`src/rtl/mac_feed_pkg.sv`:
```
// mac_feed_pkg: shared states, precision codes and helpers for the MAC operand feeder
package mac_feed_pkg;
  typedef enum logic [2:0] {IDLE, CLEAR, FEED, FLUSH, DONE} state_t;
  localparam logic [1:0] PREC_8 = 2'b00;
  localparam logic [1:0] PREC_4 = 2'b01;
  localparam logic [1:0] PREC_2 = 2'b10;
  localparam logic [1:0] PREC_4X = 2'b11;
  localparam int FLUSH_CYC = 2;
  function automatic logic [3:0] prec_bits(input logic [1:0] code);
    return code == PREC_8 ? 4'd8 : code == PREC_2 ? 4'd2 : 4'd4;
  endfunction
endpackage

```
`src/rtl/mac_wgt_lane_mux.sv`:
```
// mac_wgt_lane_mux: places the reduced-precision weight in its phase lane and sign-extends the activation
module mac_wgt_lane_mux
  import mac_feed_pkg::*;
(
  input  logic [7:0] wgt,
  input  logic [7:0] act,
  input  logic [2:0] phase,
  input  logic [1:0] prec,
  output logic [7:0] lane_wgt,
  output logic [7:0] ext_act
);
  logic [1:0] lsh;
  logic [7:0] field;
  // phase rounded down to a multiple of the precision width is the lane's bit offset
  always_comb begin
    lsh = prec == PREC_8 ? 2'd3 : (prec == PREC_4 || prec == PREC_4X) ? 2'd2 : 2'd1;
    field = prec == PREC_8 ? wgt : prec == PREC_2 ? {6'd0, wgt[1:0]} : {4'd0, wgt[3:0]};
    lane_wgt = field << ((phase >> lsh) << lsh);
    ext_act = prec == PREC_8 ? act : prec == PREC_2 ? {{6{act[1]}}, act[1:0]} : {{4{act[3]}}, act[3:0]};
  end
endmodule

```
`src/rtl/mac_operand_feeder.sv`:
```
// mac_operand_feeder: feeds (act, wgt) pairs to a bit-serial MAC; optional MAC_FEED_STALL_CNT_EN adds a stall counter
module mac_operand_feeder
  import mac_feed_pkg::*;
#(
  parameter int LEN_W = 8
) (
  input  logic             clk,
  input  logic             rstn,
  input  logic             start_i,
  input  logic [LEN_W-1:0] len_i,
  input  logic [1:0]       cfg_prec_i,
  input  logic             op_valid_i,
  output logic             op_ready_o,
  input  logic [7:0]       op_act_i,
  input  logic [7:0]       op_wgt_i,
  output logic             mac_rstn_o,
  output logic             mac_en_o,
  output logic [7:0]       mac_act_o,
  output logic [7:0]       mac_wgt_o,
  output logic [1:0]       mac_prec_o,
  output logic             busy_o,
  output logic             vec_done_o,
  output logic [15:0]      stall_cnt_o
);
  state_t state_q, state_d;
  logic [LEN_W-1:0] len_q, cnt_q, cnt_d;
  logic [2:0] phase_q, bit_q, bit_d;
  logic [1:0] fl_q, fl_d;
  logic full_q, full_d, en_d, ready_d, hs, last, all_in;
  logic [3:0] bits;
  logic [7:0] lane_wgt, ext_act;
  assign bits = prec_bits(mac_prec_o);
  assign hs = op_ready_o & op_valid_i;
  assign last = full_q && ({1'b0, bit_q} == bits - 4'd1);
  assign all_in = cnt_q == len_q;
  mac_wgt_lane_mux u_mux (
    .wgt(op_wgt_i),
    .act(op_act_i),
    .phase(phase_q),
    .prec(mac_prec_o),
    .lane_wgt(lane_wgt),
    .ext_act(ext_act)
  );
  // next state, next MAC enable and pair/bit/flush bookkeeping
  always_comb begin
    state_d = state_q;
    en_d = 1'b0;
    full_d = 1'b0;
    bit_d = bit_q;
    cnt_d = cnt_q;
    fl_d = fl_q;
    unique case (state_q)
      IDLE: state_d = start_i ? CLEAR : IDLE;
      CLEAR: begin
        bit_d = 3'd0;
        cnt_d = '0;
        fl_d = 2'd0;
        state_d = len_q == '0 ? FLUSH : FEED;
        en_d = len_q == '0;
      end
      FEED: begin
        full_d = hs || (full_q && !last);
        en_d = full_d;
        bit_d = hs ? 3'd0 : bit_q + 3'(full_q);
        cnt_d = cnt_q + LEN_W'(hs);
        if (last && all_in) begin
          state_d = FLUSH;
          en_d = 1'b1;
          fl_d = 2'd0;
        end
      end
      FLUSH: begin
        fl_d = fl_q + 2'd1;
        en_d = fl_q + 2'd1 < 2'(FLUSH_CYC);
        state_d = fl_q == 2'(FLUSH_CYC) ? DONE : FLUSH;
      end
      DONE: state_d = IDLE;
      default: state_d = IDLE;
    endcase
    ready_d = state_d == FEED && cnt_d != len_q && (!full_d || {1'b0, bit_d} == bits - 4'd1);
  end
  // state, counters and registered MAC-side outputs
  always_ff @(posedge clk) begin
    if (!rstn) begin
      state_q <= IDLE;
      len_q <= '0;
      cnt_q <= '0;
      phase_q <= 3'd0;
      bit_q <= 3'd0;
      fl_q <= 2'd0;
      full_q <= 1'b0;
      mac_prec_o <= 2'd0;
      mac_rstn_o <= 1'b0;
      mac_en_o <= 1'b0;
      mac_act_o <= 8'd0;
      mac_wgt_o <= 8'd0;
      op_ready_o <= 1'b0;
      busy_o <= 1'b0;
      vec_done_o <= 1'b0;
    end else begin
      state_q <= state_d;
      cnt_q <= cnt_d;
      bit_q <= bit_d;
      fl_q <= fl_d;
      full_q <= full_d;
      phase_q <= (state_q == CLEAR ? 3'd0 : phase_q) + 3'(en_d);
      if (state_q == IDLE && start_i) begin
        len_q <= len_i;
        mac_prec_o <= cfg_prec_i;
      end
      mac_rstn_o <= state_d != CLEAR;
      mac_en_o <= en_d;
      mac_act_o <= hs ? ext_act : full_d ? mac_act_o : 8'd0;
      mac_wgt_o <= hs ? lane_wgt : full_d ? mac_wgt_o : 8'd0;
      op_ready_o <= ready_d;
      busy_o <= state_d != IDLE;
      vec_done_o <= state_d == DONE;
    end
  end
`ifdef MAC_FEED_STALL_CNT_EN
  // saturating count of FEED cycles left without a MAC enable
  always_ff @(posedge clk) begin
    if (!rstn || state_q == CLEAR) stall_cnt_o <= 16'd0;
    else if (state_q == FEED && state_d == FEED && !en_d && stall_cnt_o != 16'hFFFF) stall_cnt_o <= stall_cnt_o + 16'd1;
  end
`else
  assign stall_cnt_o = 16'd0;
`endif
endmodule

```
`config.mk`:
```
export PLATFORM = ihp-sg13g2
export DESIGN_NAME = mac_operand_feeder
export DESIGN_NICKNAME = d
export VERILOG_FILES = /design/src/rtl/mac_feed_pkg.sv /design/src/rtl/mac_wgt_lane_mux.sv /design/src/rtl/mac_operand_feeder.sv
export SDC_FILE = /design/constraint.sdc
export NUM_CORES = 1
export LEC_CHECK = 0
export CELL_PAD_IN_SITES_DETAIL_PLACEMENT = 0
export CELL_PAD_IN_SITES_GLOBAL_PLACEMENT = 1
export CORE_ASPECT_RATIO = 1.2
export CORE_MARGIN = 20
export CORE_UTILIZATION = 43
export CTS_CLUSTER_SIZE = 6
export DETAILED_ROUTE_END_ITERATION = 8
export DONT_BUFFER_PORTS = 1
export GPL_TIMING_DRIVEN = 0
export PLACE_DENSITY = 0.82
export SYNTH_ARGS = -nofsm -noshare
export SYNTH_HDL_FRONTEND = slang
export SYNTH_HIERARCHICAL = 1
export SYNTH_SLANG_ARGS = --single-unit
```
`constraint.sdc`:
```
create_clock -name clk -period 2.2 [get_ports clk]
set_clock_uncertainty 0.2 [all_clocks]
set_input_delay 0.22 -clock clk [delete_from_list [all_inputs] [get_ports clk]]
set_output_delay 0.22 -clock clk [all_outputs]
set_load 0.005 [all_outputs]
```
`ihp-sg13g2_excerpts/config.mk`:
```
# Excerpt of ihp-sg13g2/config.mk
# A value set with ?= is a default, which the design's own settings replace.
export DONT_USE_CELLS += \
sg13g2_lgcp_1 \
sg13g2_sighold \
sg13g2_slgcp_1 \
sg13g2_dfrbp_2
export IO_PLACER_V ?= Metal2
export IO_PLACER_H ?= Metal3
export MIN_ROUTING_LAYER    ?= Metal2
export MAX_ROUTING_LAYER    ?= Metal5
```
`ihp-sg13g2_excerpts/tech.lef`:
```
# Excerpt of ihp-sg13g2/lef/sg13g2_tech.lef
LAYER Metal1
  TYPE ROUTING ;
  DIRECTION HORIZONTAL ;
  PITCH 0.42 ;
  WIDTH 0.16 ;
END Metal1
LAYER Metal2
  TYPE ROUTING ;
  DIRECTION VERTICAL ;
  PITCH 0.48 ;
  WIDTH 0.20 ;
END Metal2
LAYER Metal3
  TYPE ROUTING ;
  DIRECTION HORIZONTAL ;
  PITCH 0.42 ;
  WIDTH 0.20 ;
END Metal3
LAYER Metal4
  TYPE ROUTING ;
  DIRECTION VERTICAL ;
  PITCH 0.48 ;
  WIDTH 0.20 ;
END Metal4
LAYER Metal5
  TYPE ROUTING ;
  DIRECTION HORIZONTAL ;
  PITCH 0.42 ;
  WIDTH 0.20 ;
END Metal5
# Excerpt of ihp-sg13g2/lef/sg13g2_stdcell.lef
SITE CoreSite
  CLASS CORE ;
  SIZE 0.48 BY 3.78 ;
END CoreSite
```
`ihp-sg13g2_excerpts/setRC.tcl`:
```
# Excerpt of ihp-sg13g2/setRC.tcl
# Resistance in kohm and capacitance in pF, per um of wire. Final timing uses extracted values instead.
set_layer_rc -layer Metal2 -resistance 2.53519E-03 -capacitance 1.69121E-04
set_layer_rc -layer Metal3 -resistance 1.54329E-03 -capacitance 1.82832E-04
set_layer_rc -layer Metal4 -resistance 6.31424E-04 -capacitance 1.66454E-04
set_layer_rc -layer Metal5 -resistance 6.84051E-04 -capacitance 8.57431E-05
set_wire_rc -signal -resistance 2.07259E-03 -capacitance 1.73072E-04
set_wire_rc -clock -resistance 2.48603E-03 -capacitance 1.44812E-04
```
`ihp-sg13g2_excerpts/cells.lib`:
```
/* Parts of the Liberty data used for synthesis and timing (excerpt, values as in the source). It
   holds, for a selection of cell families, the type with the most instances after synthesis (run
   1). Some cells of the worst setup path after synthesis (run 1) are included. Delay tables are
   given for some arcs of that path. Further tables are examples, with their first few index points
   only. Everything else is left out. */
/* ihp-sg13g2/lib/sg13g2_stdcell_typ_1p20V_25C.lib */
library (sg13g2_stdcell_typ_1p20V_25C) {
  delay_model : table_lookup;
  capacitive_load_unit (1,pf);
  leakage_power_unit : "1pW";
  time_unit : "1ns";
  voltage_unit : "1V";
  nom_temperature : 25;
  nom_voltage : 1.2;
  operating_conditions (sg13g2_stdcell_typ_1p20V_25C) {
    process : 1;
    temperature : 25;
    voltage : 1.2;
  }
  lu_table_template (TIMING_DELAY_7x7ds1) {
    variable_1 : input_net_transition;
    variable_2 : total_output_net_capacitance;
  }
  power_lut_template (passive_POWER_7x1ds1) {
    variable_1 : input_transition_time;
  }
  cell (sg13g2_and4_1) {
    area : 14.5152;
    pin (X) {
      direction : "output";
      function : "(A*B*C*D)";
      timing () {
        related_pin : "B";
        timing_sense : positive_unate;
        timing_type : combinational;
        cell_rise (TIMING_DELAY_7x7ds1) {
          index_1 ("0.0186, 0.0966, 0.174, 0.3294, 0.6408, 1.263, 2.5074");
          index_2 ("0.001, 0.0234, 0.039, 0.0648, 0.108, 0.18, 0.3");
          values ( \
            "0.127583, 0.210797, 0.255763, 0.328406, 0.44857, 0.647727, 0.979931", \
            "0.157046, 0.240545, 0.285983, 0.35858, 0.478557, 0.678141, 1.0117", \
            "0.18056, 0.26552, 0.311143, 0.383898, 0.504006, 0.703886, 1.036", \
            "0.217087, 0.304998, 0.350972, 0.42413, 0.544678, 0.744496, 1.07682", \
            "0.270831, 0.3647, 0.411112, 0.48413, 0.604255, 0.804193, 1.13718", \
            "0.345623, 0.453648, 0.501508, 0.574126, 0.69408, 0.894551, 1.22651", \
            "0.453219, 0.583462, 0.636456, 0.712449, 0.833553, 1.03429, 1.36555" \
          );
        }
      }
    }
    pin (A) {
      direction : "input";
      capacitance : 0.00236977;
    }
    pin (B) {
      direction : "input";
      capacitance : 0.00249579;
    }
    pin (C) {
      direction : "input";
      capacitance : 0.00249119;
    }
    pin (D) {
      direction : "input";
      capacitance : 0.00249915;
    }
  }
  cell (sg13g2_buf_1) {
    area : 7.2576;
    cell_leakage_power : 110.317;
    pin (X) {
      direction : "output";
      function : "A";
    }
    pin (A) {
      direction : "input";
      capacitance : 0.00226339;
    }
  }
  cell (sg13g2_dfrbpq_1) {
    area : 48.9888;
    cell_leakage_power : 510.516;
    pin (Q) {
      direction : "output";
      function : "IQ";
    }
    pin (CLK) {
      direction : "input";
      capacitance : 0.00276968;
      internal_power () {
        rise_power (passive_POWER_7x1ds1) {
          index_1 ("0.0186, 0.0966, 0.174");
          values ( \
            "0.0110468, 0.0106605, 0.0106869" \
          );
        }
      }
    }
    pin (D) {
      direction : "input";
      capacitance : 0.00141962;
    }
    pin (RESET_B) {
      direction : "input";
      capacitance : 0.00508666;
    }
    ff (IQ,IQN) {
      clear : "RESET_B'";
      clocked_on : "CLK";
      next_state : "D";
    }
  }
  cell (sg13g2_nor2_1) {
    area : 7.2576;
    cell_leakage_power : 82.9235;
    pin (Y) {
      direction : "output";
      function : "!(A+B)";
    }
    pin (A) {
      direction : "input";
      capacitance : 0.00304068;
    }
    pin (B) {
      direction : "input";
      capacitance : 0.00291906;
    }
  }
  cell (sg13g2_nor2b_2) {
    area : 12.7008;
    pin (Y) {
      direction : "output";
      function : "!(A+!B_N)";
      timing () {
        related_pin : "B_N";
        timing_sense : positive_unate;
        timing_type : combinational;
        cell_rise (TIMING_DELAY_7x7ds1) {
          index_1 ("0.0186, 0.0966, 0.174, 0.3294, 0.6408, 1.263, 2.5074");
          index_2 ("0.001, 0.0468, 0.078, 0.1296, 0.216, 0.36, 0.6");
          values ( \
            "0.0785573, 0.213982, 0.30378, 0.452294, 0.700361, 1.11411, 1.80351", \
            "0.116584, 0.252127, 0.34221, 0.490906, 0.739416, 1.15316, 1.84362", \
            "0.14183, 0.278166, 0.368214, 0.51686, 0.765546, 1.17908, 1.86885", \
            "0.178896, 0.316831, 0.406917, 0.555457, 0.803968, 1.21797, 1.90772", \
            "0.230183, 0.372619, 0.462722, 0.611102, 0.859727, 1.27363, 1.96328", \
            "0.299348, 0.451771, 0.541562, 0.690273, 0.938432, 1.35275, 2.04218", \
            "0.39223, 0.563752, 0.653312, 0.801278, 1.05065, 1.46385, 2.15312" \
          );
        }
      }
    }
    pin (A) {
      direction : "input";
      capacitance : 0.00567165;
    }
    pin (B_N) {
      direction : "input";
      capacitance : 0.00268047;
    }
  }
}
```
### Word level (Yosys, flattened, before mapping)

Cells that the tools add are included.

| storage, ports and cells | value |
|---|---|
| register bits after elaboration | 51 |
| output and inout bits | 39 |
| bits of input ports | 30 |
| word-level logic and storage cells | 83 |

| cells by class | value |
|---|---|
| equal/unequal tests | 16 |
| order comparisons | 1 |
| reduce and logical (&&, ||, !) cells | 17 |
| bitwise logic cells | 1 |
| $add $sub $neg | 5 |
| mux-type cells | 25 |
| shift operators | 3 |

Operator list:

| cell | number |
|---|---|
| two-way mux 8 bit | 6 |
| case mux 8 bit (2 select lines) | 1 |
| two-way mux 3 bit | 5 |
| case mux 3 bit (4 select lines) | 1 |
| == test 3 x 2 -> 1 bit, second input constant | 3 |
| adder 8 x 1 -> 8 bit | 1 |
| == test 3 x 4 -> 1 bit | 2 |
| == test 8 bit | 1 |
| logical NOT 8 bit | 1 |
| two-way mux 4 bit | 2 |
| inequality test 8 bit | 1 |
| left shift 8 x 3 -> 8 bit | 1 |
| adder 3 x 1 -> 3 bit | 2 |
| == test 2 bit, second input constant | 3 |
| logical AND 1 bit | 6 |
| two-way mux 2 bit | 3 |
| case mux 2 bit (3 select lines) | 1 |
| case mux 3 bit (2 select lines) | 1 |
| nonzero test 3 bit | 2 |
| two-way mux 1 bit | 4 |
| subtractor 4 x 1 -> 4 bit, second input constant | 1 |
| == test 3 x 1 -> 1 bit, second input constant | 1 |
| == test 3 bit, second input constant | 1 |
| logical NOT 3 bit | 1 |
| other kinds (14) | 17 |

### Longest topological paths before layout

Gate-level depths: netlist (run 1).

| depth | value |
|---|---|
| depth after elaboration | 13 |
| depth in mapped cells | 9 |
| mapped depth without buffers | 7 |

### Cells and area by module

The synthesis (run 1) kept the hierarchy.

Modules (own cells, without submodules):

| module | area an instance (µm²) | cells each | seq. area each (µm²) | instances |
|---|---|---|---|---|
| mac_operand_feeder | 5344.4 | 343 | 2449.4 | 1 |
| mac_wgt_lane_mux | 404.5 | 43 | 0.0 | 1 |

### Least setup slack after synthesis (run 1)

OpenSTA, ideal clock, no wires.

| timing | value |
|---|---|
| path kind | register to register |
| start | register state_q[1] |
| end | register op_ready_o |
| period minus slack after synthesis | 1.531 ns |
| arrival time | 1.208 ns |
| setup time | 0.123 ns |
| buffers on the path | 1 |
| required time | 1.877 ns |
| stages on the path, launching flop included | 9 |
| slack | 0.669 ns |
| cell sequence | dfrbpq_1 > buf_16 > nor2b_2 > nand4_1 > mux2_1 > xnor2_1 > nor4_2 > and4_1 > nor3_2 |

| between the ends | value |
|---|---|
| cells in the longest elaborated chain, start to end | 5 |
| elaborated cells on any way between the ends | 16 |
| classes of those cells | 6 x eq/ne; 5 x mux; 5 x reduce/logical |

Ends and longest elaborated chain:

| element | line | text |
|---|---|---|
| start, declared | mac_operand_feeder.sv:25 | `state_t state_q, state_d;` |
| start signal, assigned | mac_operand_feeder.sv:101 | `state_q <= state_d;` |
| == test 3 x 2 -> 1 bit (tied with other cells) | mac_operand_feeder.sv:52 | `unique case (state_q)` |
| case mux 8 bit (2 select lines) (tied with other cells) | mac_operand_feeder.sv:52 |  |
| inequality test 8 bit (tied with other cells) | mac_operand_feeder.sv:80 | `ready_d = state_d == FEED && cnt_d != len_q && (!full_d \|\| {1'b0, bit_d} == bits - 4'd1);` |
| logical AND 1 bit or logical OR 1 bit (tied branches) | mac_operand_feeder.sv:80 |  |
| logical AND 1 bit * | mac_operand_feeder.sv:80 |  |
| end signal, assigned | mac_operand_feeder.sv:115 | `op_ready_o <= ready_d;` |
| end, declared | mac_operand_feeder.sv:13 | `output logic op_ready_o,` |

Every way passes the cells marked *; elsewhere a longest branch is shown, timed or not.
A chain may end at the register's enable or synchronous reset.

### Worst setup path after layout (run 1)

| timing | value |
|---|---|
| start | register state_q[1] |
| end | register phase_q[1] |

| between the ends | value |
|---|---|
| cells in the longest elaborated chain, start to end | 3 |
| elaborated cells on any way between the ends | 6 |
| classes of those cells | 1 x add/sub; 3 x eq/ne; 2 x mux |

Ends and longest elaborated chain:

| element | line | text |
|---|---|---|
| == test 3 x 2 -> 1 bit or == test 3 x 1 -> 1 bit (tied branches) | mac_operand_feeder.sv:52, mac_operand_feeder.sv:106 |  |
| case mux 1 bit (3 select lines) or two-way mux 3 bit (tied branches) | mac_operand_feeder.sv:52, mac_operand_feeder.sv:106 |  |
| adder 3 x 1 -> 3 bit * | mac_operand_feeder.sv:106 | `phase_q <= (state_q == CLEAR ? 3'd0 : phase_q) + 3'(en_d);` |
| end signal, assigned | mac_operand_feeder.sv:106 |  |
| end, declared | mac_operand_feeder.sv:27 | `logic [2:0] phase_q, bit_q, bit_d;` |

Marked as above.

### Cells and area after synthesis (run 1), for the excerpt's cell types

Cells by type:

| cell | number | area of all instances (µm²) |
|---|---|---|
| dfrbpq_1 | 50 | 2449.4 |
| nor2_1 | 46 | 333.8 |
| buf_1 | 29 | 210.5 |
| and4_1 | 4 | 58.1 |
| nor2b_2 | 3 | 38.1 |
| other types (33) | 254 | 2659.0 |
| all cells | 386 | 5749.0 |

### Worst setup path after synthesis (run 1), arc by arc

OpenSTA, ideal clock, no wires.

| launch | value |
|---|---|
| path kind | register to register |
| clock arrival at the launching flip-flop | 0.0000 ns |

Arc by arc:

| cell | pins | edges | input transition (ns) | fanout | output load (pF) | arc delay (ns) | output arrival (ns) |
|---|---|---|---|---|---|---|---|
| dfrbpq_1 | CLK to Q | rise to rise | 0.0000 | 1 | 0.0173 | 0.1948 | 0.1948 |
| buf_16 | A to X | rise to rise | 0.0798 | 10 | 0.0322 | 0.0918 | 0.2866 |
| nor2b_2 | B_N to Y | rise to rise | 0.0248 | 7 | 0.0229 | 0.1464 | 0.4331 |
| nand4_1 | C to Y | rise to fall | 0.1150 | 2 | 0.0078 | 0.1654 | 0.5984 |
| mux2_1 | S to X | fall to fall | 0.1285 | 2 | 0.0079 | 0.1683 | 0.7668 |
| xnor2_1 | B to Y | fall to fall | 0.0496 | 1 | 0.0057 | 0.1042 | 0.8709 |
| nor4_2 | B to Y | fall to rise | 0.0585 | 1 | 0.0025 | 0.1286 | 0.9995 |
| and4_1 | B to X | rise to rise | 0.0874 | 1 | 0.0058 | 0.1713 | 1.1708 |
| nor3_2 | B to Y | rise to fall | 0.0502 | 1 | 0.0014 | 0.0375 | 1.2083 |

| end of the path | value |
|---|---|
| arrival time | 1.2083 ns |
| required time | 1.8774 ns |
| slack | 0.6692 ns |

==> flow_summary.json, run 1 <==
{
  "fin_nets": 529,
  "initial_core_util": 0.452,
  "diodes": 0,
  "grt_max_degree": 9,
  "port_buffers": 0,
  "postPlaceCellArea_sq_um": 6370,
  "fin_util": 0.536,
  "dp_hpwl_um": 9890,
  "wl_per_cell_um": 24.9,
  "syn_inst": 386,
  "coreArea_sq_um": 12700,
  "syn2layout_area_growth_pct": 18.5,
  "die-area_sq_um": 24300,
  "end_kind": "flip-flop",
  "r2r_start": "state_q[1]",
  "crit_required_ps": 2110,
  "synth_top_area_share": 0.426,
  "holdCritPathClass": "input pin to flip-flop",
  "via_per_inst": 5.78,
  "hold_viol": 0,
  "wirelength_um": 12500,
  "synthDistinctLibCells": 38,
  "drc": 0,
  "die_w_um": 146,
  "ys.flop_type": "dfrbpq_1",
  "min_from": "op_wgt_i[1]",
  "synth_compound_area_frac": 0.143,
  "dr.pass1.iters": 4,
  "drv_fanout": 0,
  "drtIter0Drc": 145,
  "final_layout_size_suffix_gt1_frac": 0.0577,
  "htreeDepth": 3,
  "drv_slew": 0,
  "path_clk_slew_ps": 50,
  "insertion_delay_ps": 240,
  "rsz0062_at_grt": "no",
  "startpoint_type": "flip-flop",
  "r2r_slack_ps": 130,
  "cts_tree": "done",
  "path_max_fanout": 8,
  "r2r-end": "phase_q[1]",
  "max_freq_ghz": 0.484,
  "grt_pass1_wl_um": 19400,
  "hold_path_end": "mac_wgt_o[5]",
  "gp_congestion": 0.506,
  "fp.dieH_um": 167,
  "rows": 32,
  "fin_crit_ps": 2070,
  "num_io_pins": 69,
  "vias": 2908,
  "gr-total-overflow": 0,
  "setup-tns-final_ps": 0,
  "postCtsSetupBuffers": 0,
  "reg2regPathDepth": 11,
  "cts_buffers": 9,
  "ant_nets": 0,
  "muxShareOfSynthArea": 0.0511,
  "syn_area_per_cell_sq_um": 14.9,
  "p_leak_nw": 396,
  "pre_cts_ws_ps": 107,
  "yosys_warnings": 4,
  "ir_worst_vdd_uv": 3270,
  "criticalPathCategory": "flip-flop to flip-flop",
  "outcome": "finished, final reports clean",
  "slew_headroom": 0.833,
  "synth-simple-area-share": 0.277,
  "min_path_cells": 4,
  "maxCapViolations": 0,
  "clock-sinks": 50,
  "power_w": 0.00213,
  "clock_path_buffers": 2,
  "grt_pass1_vias": 2856,
  "grt_usage": 0.0705,
  "timing_worst_slew_pin_value_ps": 418,
  "synth_area_leader_cell": "dfrbpq_1",
  "syn_area_sq_um": 5750,
  "nWellTaps": 0,
  "post-route-cell-area_sq_um": 6810,
  "synth_comb_area_leader": "simple AND/OR/NAND/NOR gates",
  "antenna_found_initial": 0,
  "synth_area_leaders": "dfrbpq_1, nor2_1, a21oi_1",
  "yosysSeqAreaShare": 0.426,
  "critPathArrivalTime_ps": 1980,
  "ys_ff_latch": 50,
  "post-route-period-util": 0.939,
  "setup_viol": 0,
  "fin_ws_ps": 134,
  "cts_root_buf": "buf_4",
  "synth_xor_area_frac": 0.0353,
  "p_per_area_nw_per_um2": 312
}
-- registers in the layout (all words and copies together) (netlist names) --
signal and flops:
bit_q 3, busy_o 1, cnt_q 8, fl_q 2
full_q 1, len_q 8, mac_act_o 8, mac_en_o 1
mac_prec_o 2, mac_rstn_o 1, mac_wgt_o 8, op_ready_o 1
phase_q 3, state_q 2, vec_done_o 1
-- stage by stage --
step | hold WS (ps) | cells
final | 22.9 | 503
after global routing | 20.3 | 503
after CTS | 4.74 | 503
after floorplan | 73.0 | 450
after global placement | 94.6 | 450
after detailed placement | 92.9 | 472
-- worst max-delay path, cell delays in order (launching register included) --
cell      delay [ps]
dfrbpq_1         220
buf_16            90
buf_1            180
nand2b_2         160
nor2_2           110
buf_2            110
buf_1            190
nand4_1          180
o21ai_1          160
nor2_1           130
nand3b_1         130
a21oi_1           80
-- worst max path at each step --
stage	from	end	slack [ps]	cells after the start
final	state_q[1]	phase_q[1]	130	11
after global routing	state_q[1]	phase_q[1]	10	11
after CTS	state_q[1]	phase_q[1]	90	11
after detailed placement	state_q[1]	mac_act_o[2]	110	10
after global placement	op_ready_o	op_ready_o	420	7
after floorplan	state_q[1]	op_ready_o	670	8
-- cells by family after synthesis --
family	count (synthesis)
AOI/OAI and AO/OA	82
xor gates and xnor gates	14
buffers and inverters	49
DFF	50
muxes	16
other	2
and+or+nand+nor	173
-- cell type report --
class | count | area, sq um
Multi-Input combinational cell | 285 | 2920
Clock inverter | 6 | 32.7
Buffer | 33 | 288
Fill cell | 743 | 5900
Timing Repair Buffer | 38 | 423
Sequential cell | 50 | 2450
Inverter | 16 | 88.9
Tie cell | 66 | 479
Clock buffer | 9 | 131
-- routing by layer --
| metal | track usage | wire, um | share of wire | up-vias |
|---|---|---|---|---|
| Metal5 | 0 | 0 | 0 | - |
| Metal4 | 0 | 559 | 0.045 | 0 |
| Metal3 | 0.104 | 5270 | 0.42 | 81 |
| Metal2 | 0.188 | 6680 | 0.53 | 1287 |
| Metal1 | - | - | - | 1540 |
-- repair_timing --
action,4_1_cts,5_1_grt
gates resized for setup,0,3
endpoints found under the setup margin,0,10
endpoints found under the hold margin,21,0
hold buffers,16,0
-- power by group --
part           total (W)  switching [W]  internal (W)
registers        0.00133      0.0000337       0.00129
logic           0.000432       0.000243      0.000189
clock network   0.000371       0.000211      0.000159
total            0.00213       0.000488       0.00164
-- cell usage after synthesis, types with 3 or more instances --
| cell type | instances |
|---|---|
| nor2b_2 | 3 |
| nand3_1 | 11 |
| inv_1 | 15 |
| nand4_1 | 8 |
| and2_1 | 23 |
| nand2b_1 | 13 |
| a221oi_1 | 5 |
| nor2_1 | 46 |
| and3_1 | 3 |
| nor4_1 | 8 |
| nor3_1 | 6 |
| xor2_1 | 7 |
| nor4_2 | 3 |
| mux2_1 | 14 |
| dfrbpq_1 | 50 |
| nand3b_1 | 3 |
| and4_1 | 4 |
| nor2b_1 | 11 |
| a21oi_1 | 28 |
| buf_1 | 29 |
| nand2_1 | 21 |
| o21ai_1 | 24 |
| a22oi_1 | 23 |
| or2_1 | 4 |
| xnor2_1 | 7 |
-- cells in the final DEF, fill, tap and decap left out, drive strengths merged, types with 2 or more instances in the layout --
| cell type | netlist | routed |
|---|---|---|
| buf | 33 | 64 |
| dfrbpq | 50 | 50 |
| tiehi | 1 | 50 |
| nor2 | 48 | 48 |
| a21oi | 28 | 28 |
| o21ai | 24 | 24 |
| a22oi | 23 | 23 |
| and2 | 23 | 23 |
| nand2 | 22 | 22 |
| inv | 16 | 22 |
| tielo | 1 | 16 |
| dlygate4sd3 | 0 | 16 |
| mux2 | 16 | 16 |
| nor2b | 14 | 14 |
| nand2b | 13 | 13 |
| nand3 | 11 | 11 |
| nor4 | 11 | 11 |
| nand4 | 8 | 8 |
| xnor2 | 7 | 7 |
| xor2 | 7 | 7 |
| nor3 | 7 | 7 |
| a221oi | 5 | 5 |
| and4 | 4 | 4 |
| or2 | 4 | 4 |
| and3 | 3 | 3 |
| nand3b | 3 | 3 |
| a21o | 2 | 2 |
Note: power is estimated with default switching activity, not from simulation.
==> run 2, diff against run 1 <==
Clock period 2.2 ns to 2.45 ns, I/O delays scaled along.
==> flow_summary.json, run 2 (synthesis gave the netlist of run 1 again) <==
{
  "r2r-end": "phase_q[1]",
  "r2r_slack_ps": 330,
  "power_w": 0.00191,
  "slew_headroom": 0.838,
  "outcome": "finished, final reports clean",
  "p_leak_nw": 398,
  "nWellTaps": 0,
  "placedCellCount": 472,
  "min_from": "rstn",
  "crit_required_ps": 2360,
  "ctsResizeCount": 0,
  "antenna_found_initial": 0,
  "ant_nets": 0,
  "min_path_cells": 3,
  "drv_fanout": 0,
  "final_layout_size_suffix_gt1_frac": 0.0520,
  "insertion_delay_ps": 240,
  "max_freq_ghz": 0.472,
  "dr.pass1.iters": 4,
  "ir_worst_vdd_uv": 2940,
  "cts_root_buf": "buf_4",
  "fin_util": 0.531,
  "fin_hold_ws_ps": 10.3,
  "syn2layout_area_growth_pct": 17.4,
  "port_buffers": 0,
  "htreeDepth": 3,
  "die_w_um": 146,
  "grt_usage": 0.0697,
  "initial_core_util": 0.452,
  "post-route-period-util": 0.865,
  "holdBufCountCts": 7,
  "die-area_sq_um": 24300,
  "wirelength_um": 12400,
  "grt_pass1_vias": 2825,
  "crit_start": "state_q[1]",
  "clock-sinks": 50,
  "fin_cells": 500,
  "drtIter0Drc": 163,
  "rows": 32,
  "criticalPathCategory": "flip-flop to flip-flop",
  "via_per_inst": 5.83,
  "fin_nets": 526,
  "timing_worst_slew_pin_value_ps": 405,
  "vias": 2917,
  "num_io_pins": 69,
  "startpoint_type": "flip-flop",
  "drv_slew": 0,
  "drc": 0,
  "gr-total-overflow": 0,
  "gp_congestion": 0.506,
  "diodes": 0,
  "coreArea_sq_um": 12700,
  "layout_common_cells": "buf_1, dfrbpq_1, tiehi, nor2_1, a21oi_1",
  "grt_max_degree": 9,
  "p_per_area_nw_per_um2": 283,
  "dp_hpwl_um": 9890,
  "hold_viol": 0,
  "path_clk_slew_ps": 50,
  "postCtsSetupBuffers": 0,
  "r2r_start": "state_q[1]",
  "critPathArrivalTime_ps": 2030,
  "cts_tree": "done",
  "setup-tns-final_ps": 0,
  "reg2regPathDepth": 11,
  "rsz0062_at_grt": "no",
  "maxCapViolations": 0,
  "clock_path_buffers": 2,
  "cts_buffers": 9,
  "grt_pass1_wl_um": 19100,
  "final_common_cell": "buf_1",
  "end_kind": "flip-flop",
  "holdCritPathClass": "input pin to flip-flop",
  "hold_path_end": "mac_wgt_o[3]",
  "wl_per_cell_um": 24.9,
  "setup_viol": 0,
  "fin_crit_ps": 2120,
  "path_max_fanout": 8,
  "fp.dieH_um": 167
}
run 2: changes by cell type in the layout (fill, tap and decap cells not counted), sizes merged:
cell	before	now
dlygate4sd3	16	13
run 2: worst max-delay path: stages, from the launching register on:
cell,delay (ps)
dfrbpq_1,220
buf_16,90
buf_1,170
nand2b_1,220
nor2_2,120
buf_2,120
buf_1,180
nand4_1,180
o21ai_1,160
nor2_1,130
nand3b_1,130
a21oi_1,80
run 2: stage by stage:
| stage | setup slack, ps | instance area [sq um] |
|---|---|---|
| after floorplan | 917 | 6210 |
| after global placement | 670 | 6210 |
| after detailed placement | 357 | 6370 |
| after CTS | 341 | 6650 |
| after global routing | 130 | 6750 |
| final | 332 | 6750 |
run 2: area by class of cell:
class	instances	area (sq um)
fill	747	5970
multi-input combinational	285	2910
sequential	50	2450
tie	66	479
timing repair buffer	35	372
buffer	33	288
clock buffer	9	131
inverter	16	88.9
clock inverter	6	32.7
run 2: worst max-delay path by stage:
stage | slack [ps] | end | depth (start not counted)
3_5_place_dp | 360 | mac_act_o[2] | 10
4_1_cts | 340 | phase_q[1] | 11
6_report | 330 | phase_q[1] | 11
3_3_place_gp | 670 | op_ready_o | 7
5_1_grt | 130 | mac_act_o[2] | 10
2_1_floorplan | 920 | op_ready_o | 7
run 2: metal layers:
| layer | wire length [um] | share of wire | GRT usage |
|---|---|---|---|
| Metal5 | 9 | 0.00072 | 0 |
| Metal4 | 453 | 0.036 | 0 |
| Metal3 | 5290 | 0.42 | 0.103 |
| Metal2 | 6700 | 0.54 | 0.185 |
run 2: power breakdown:
part           switching (W)  internal, W
clock network       0.000191     0.000143
registers          0.0000306      0.00116
logic               0.000216     0.000166
total               0.000438      0.00147
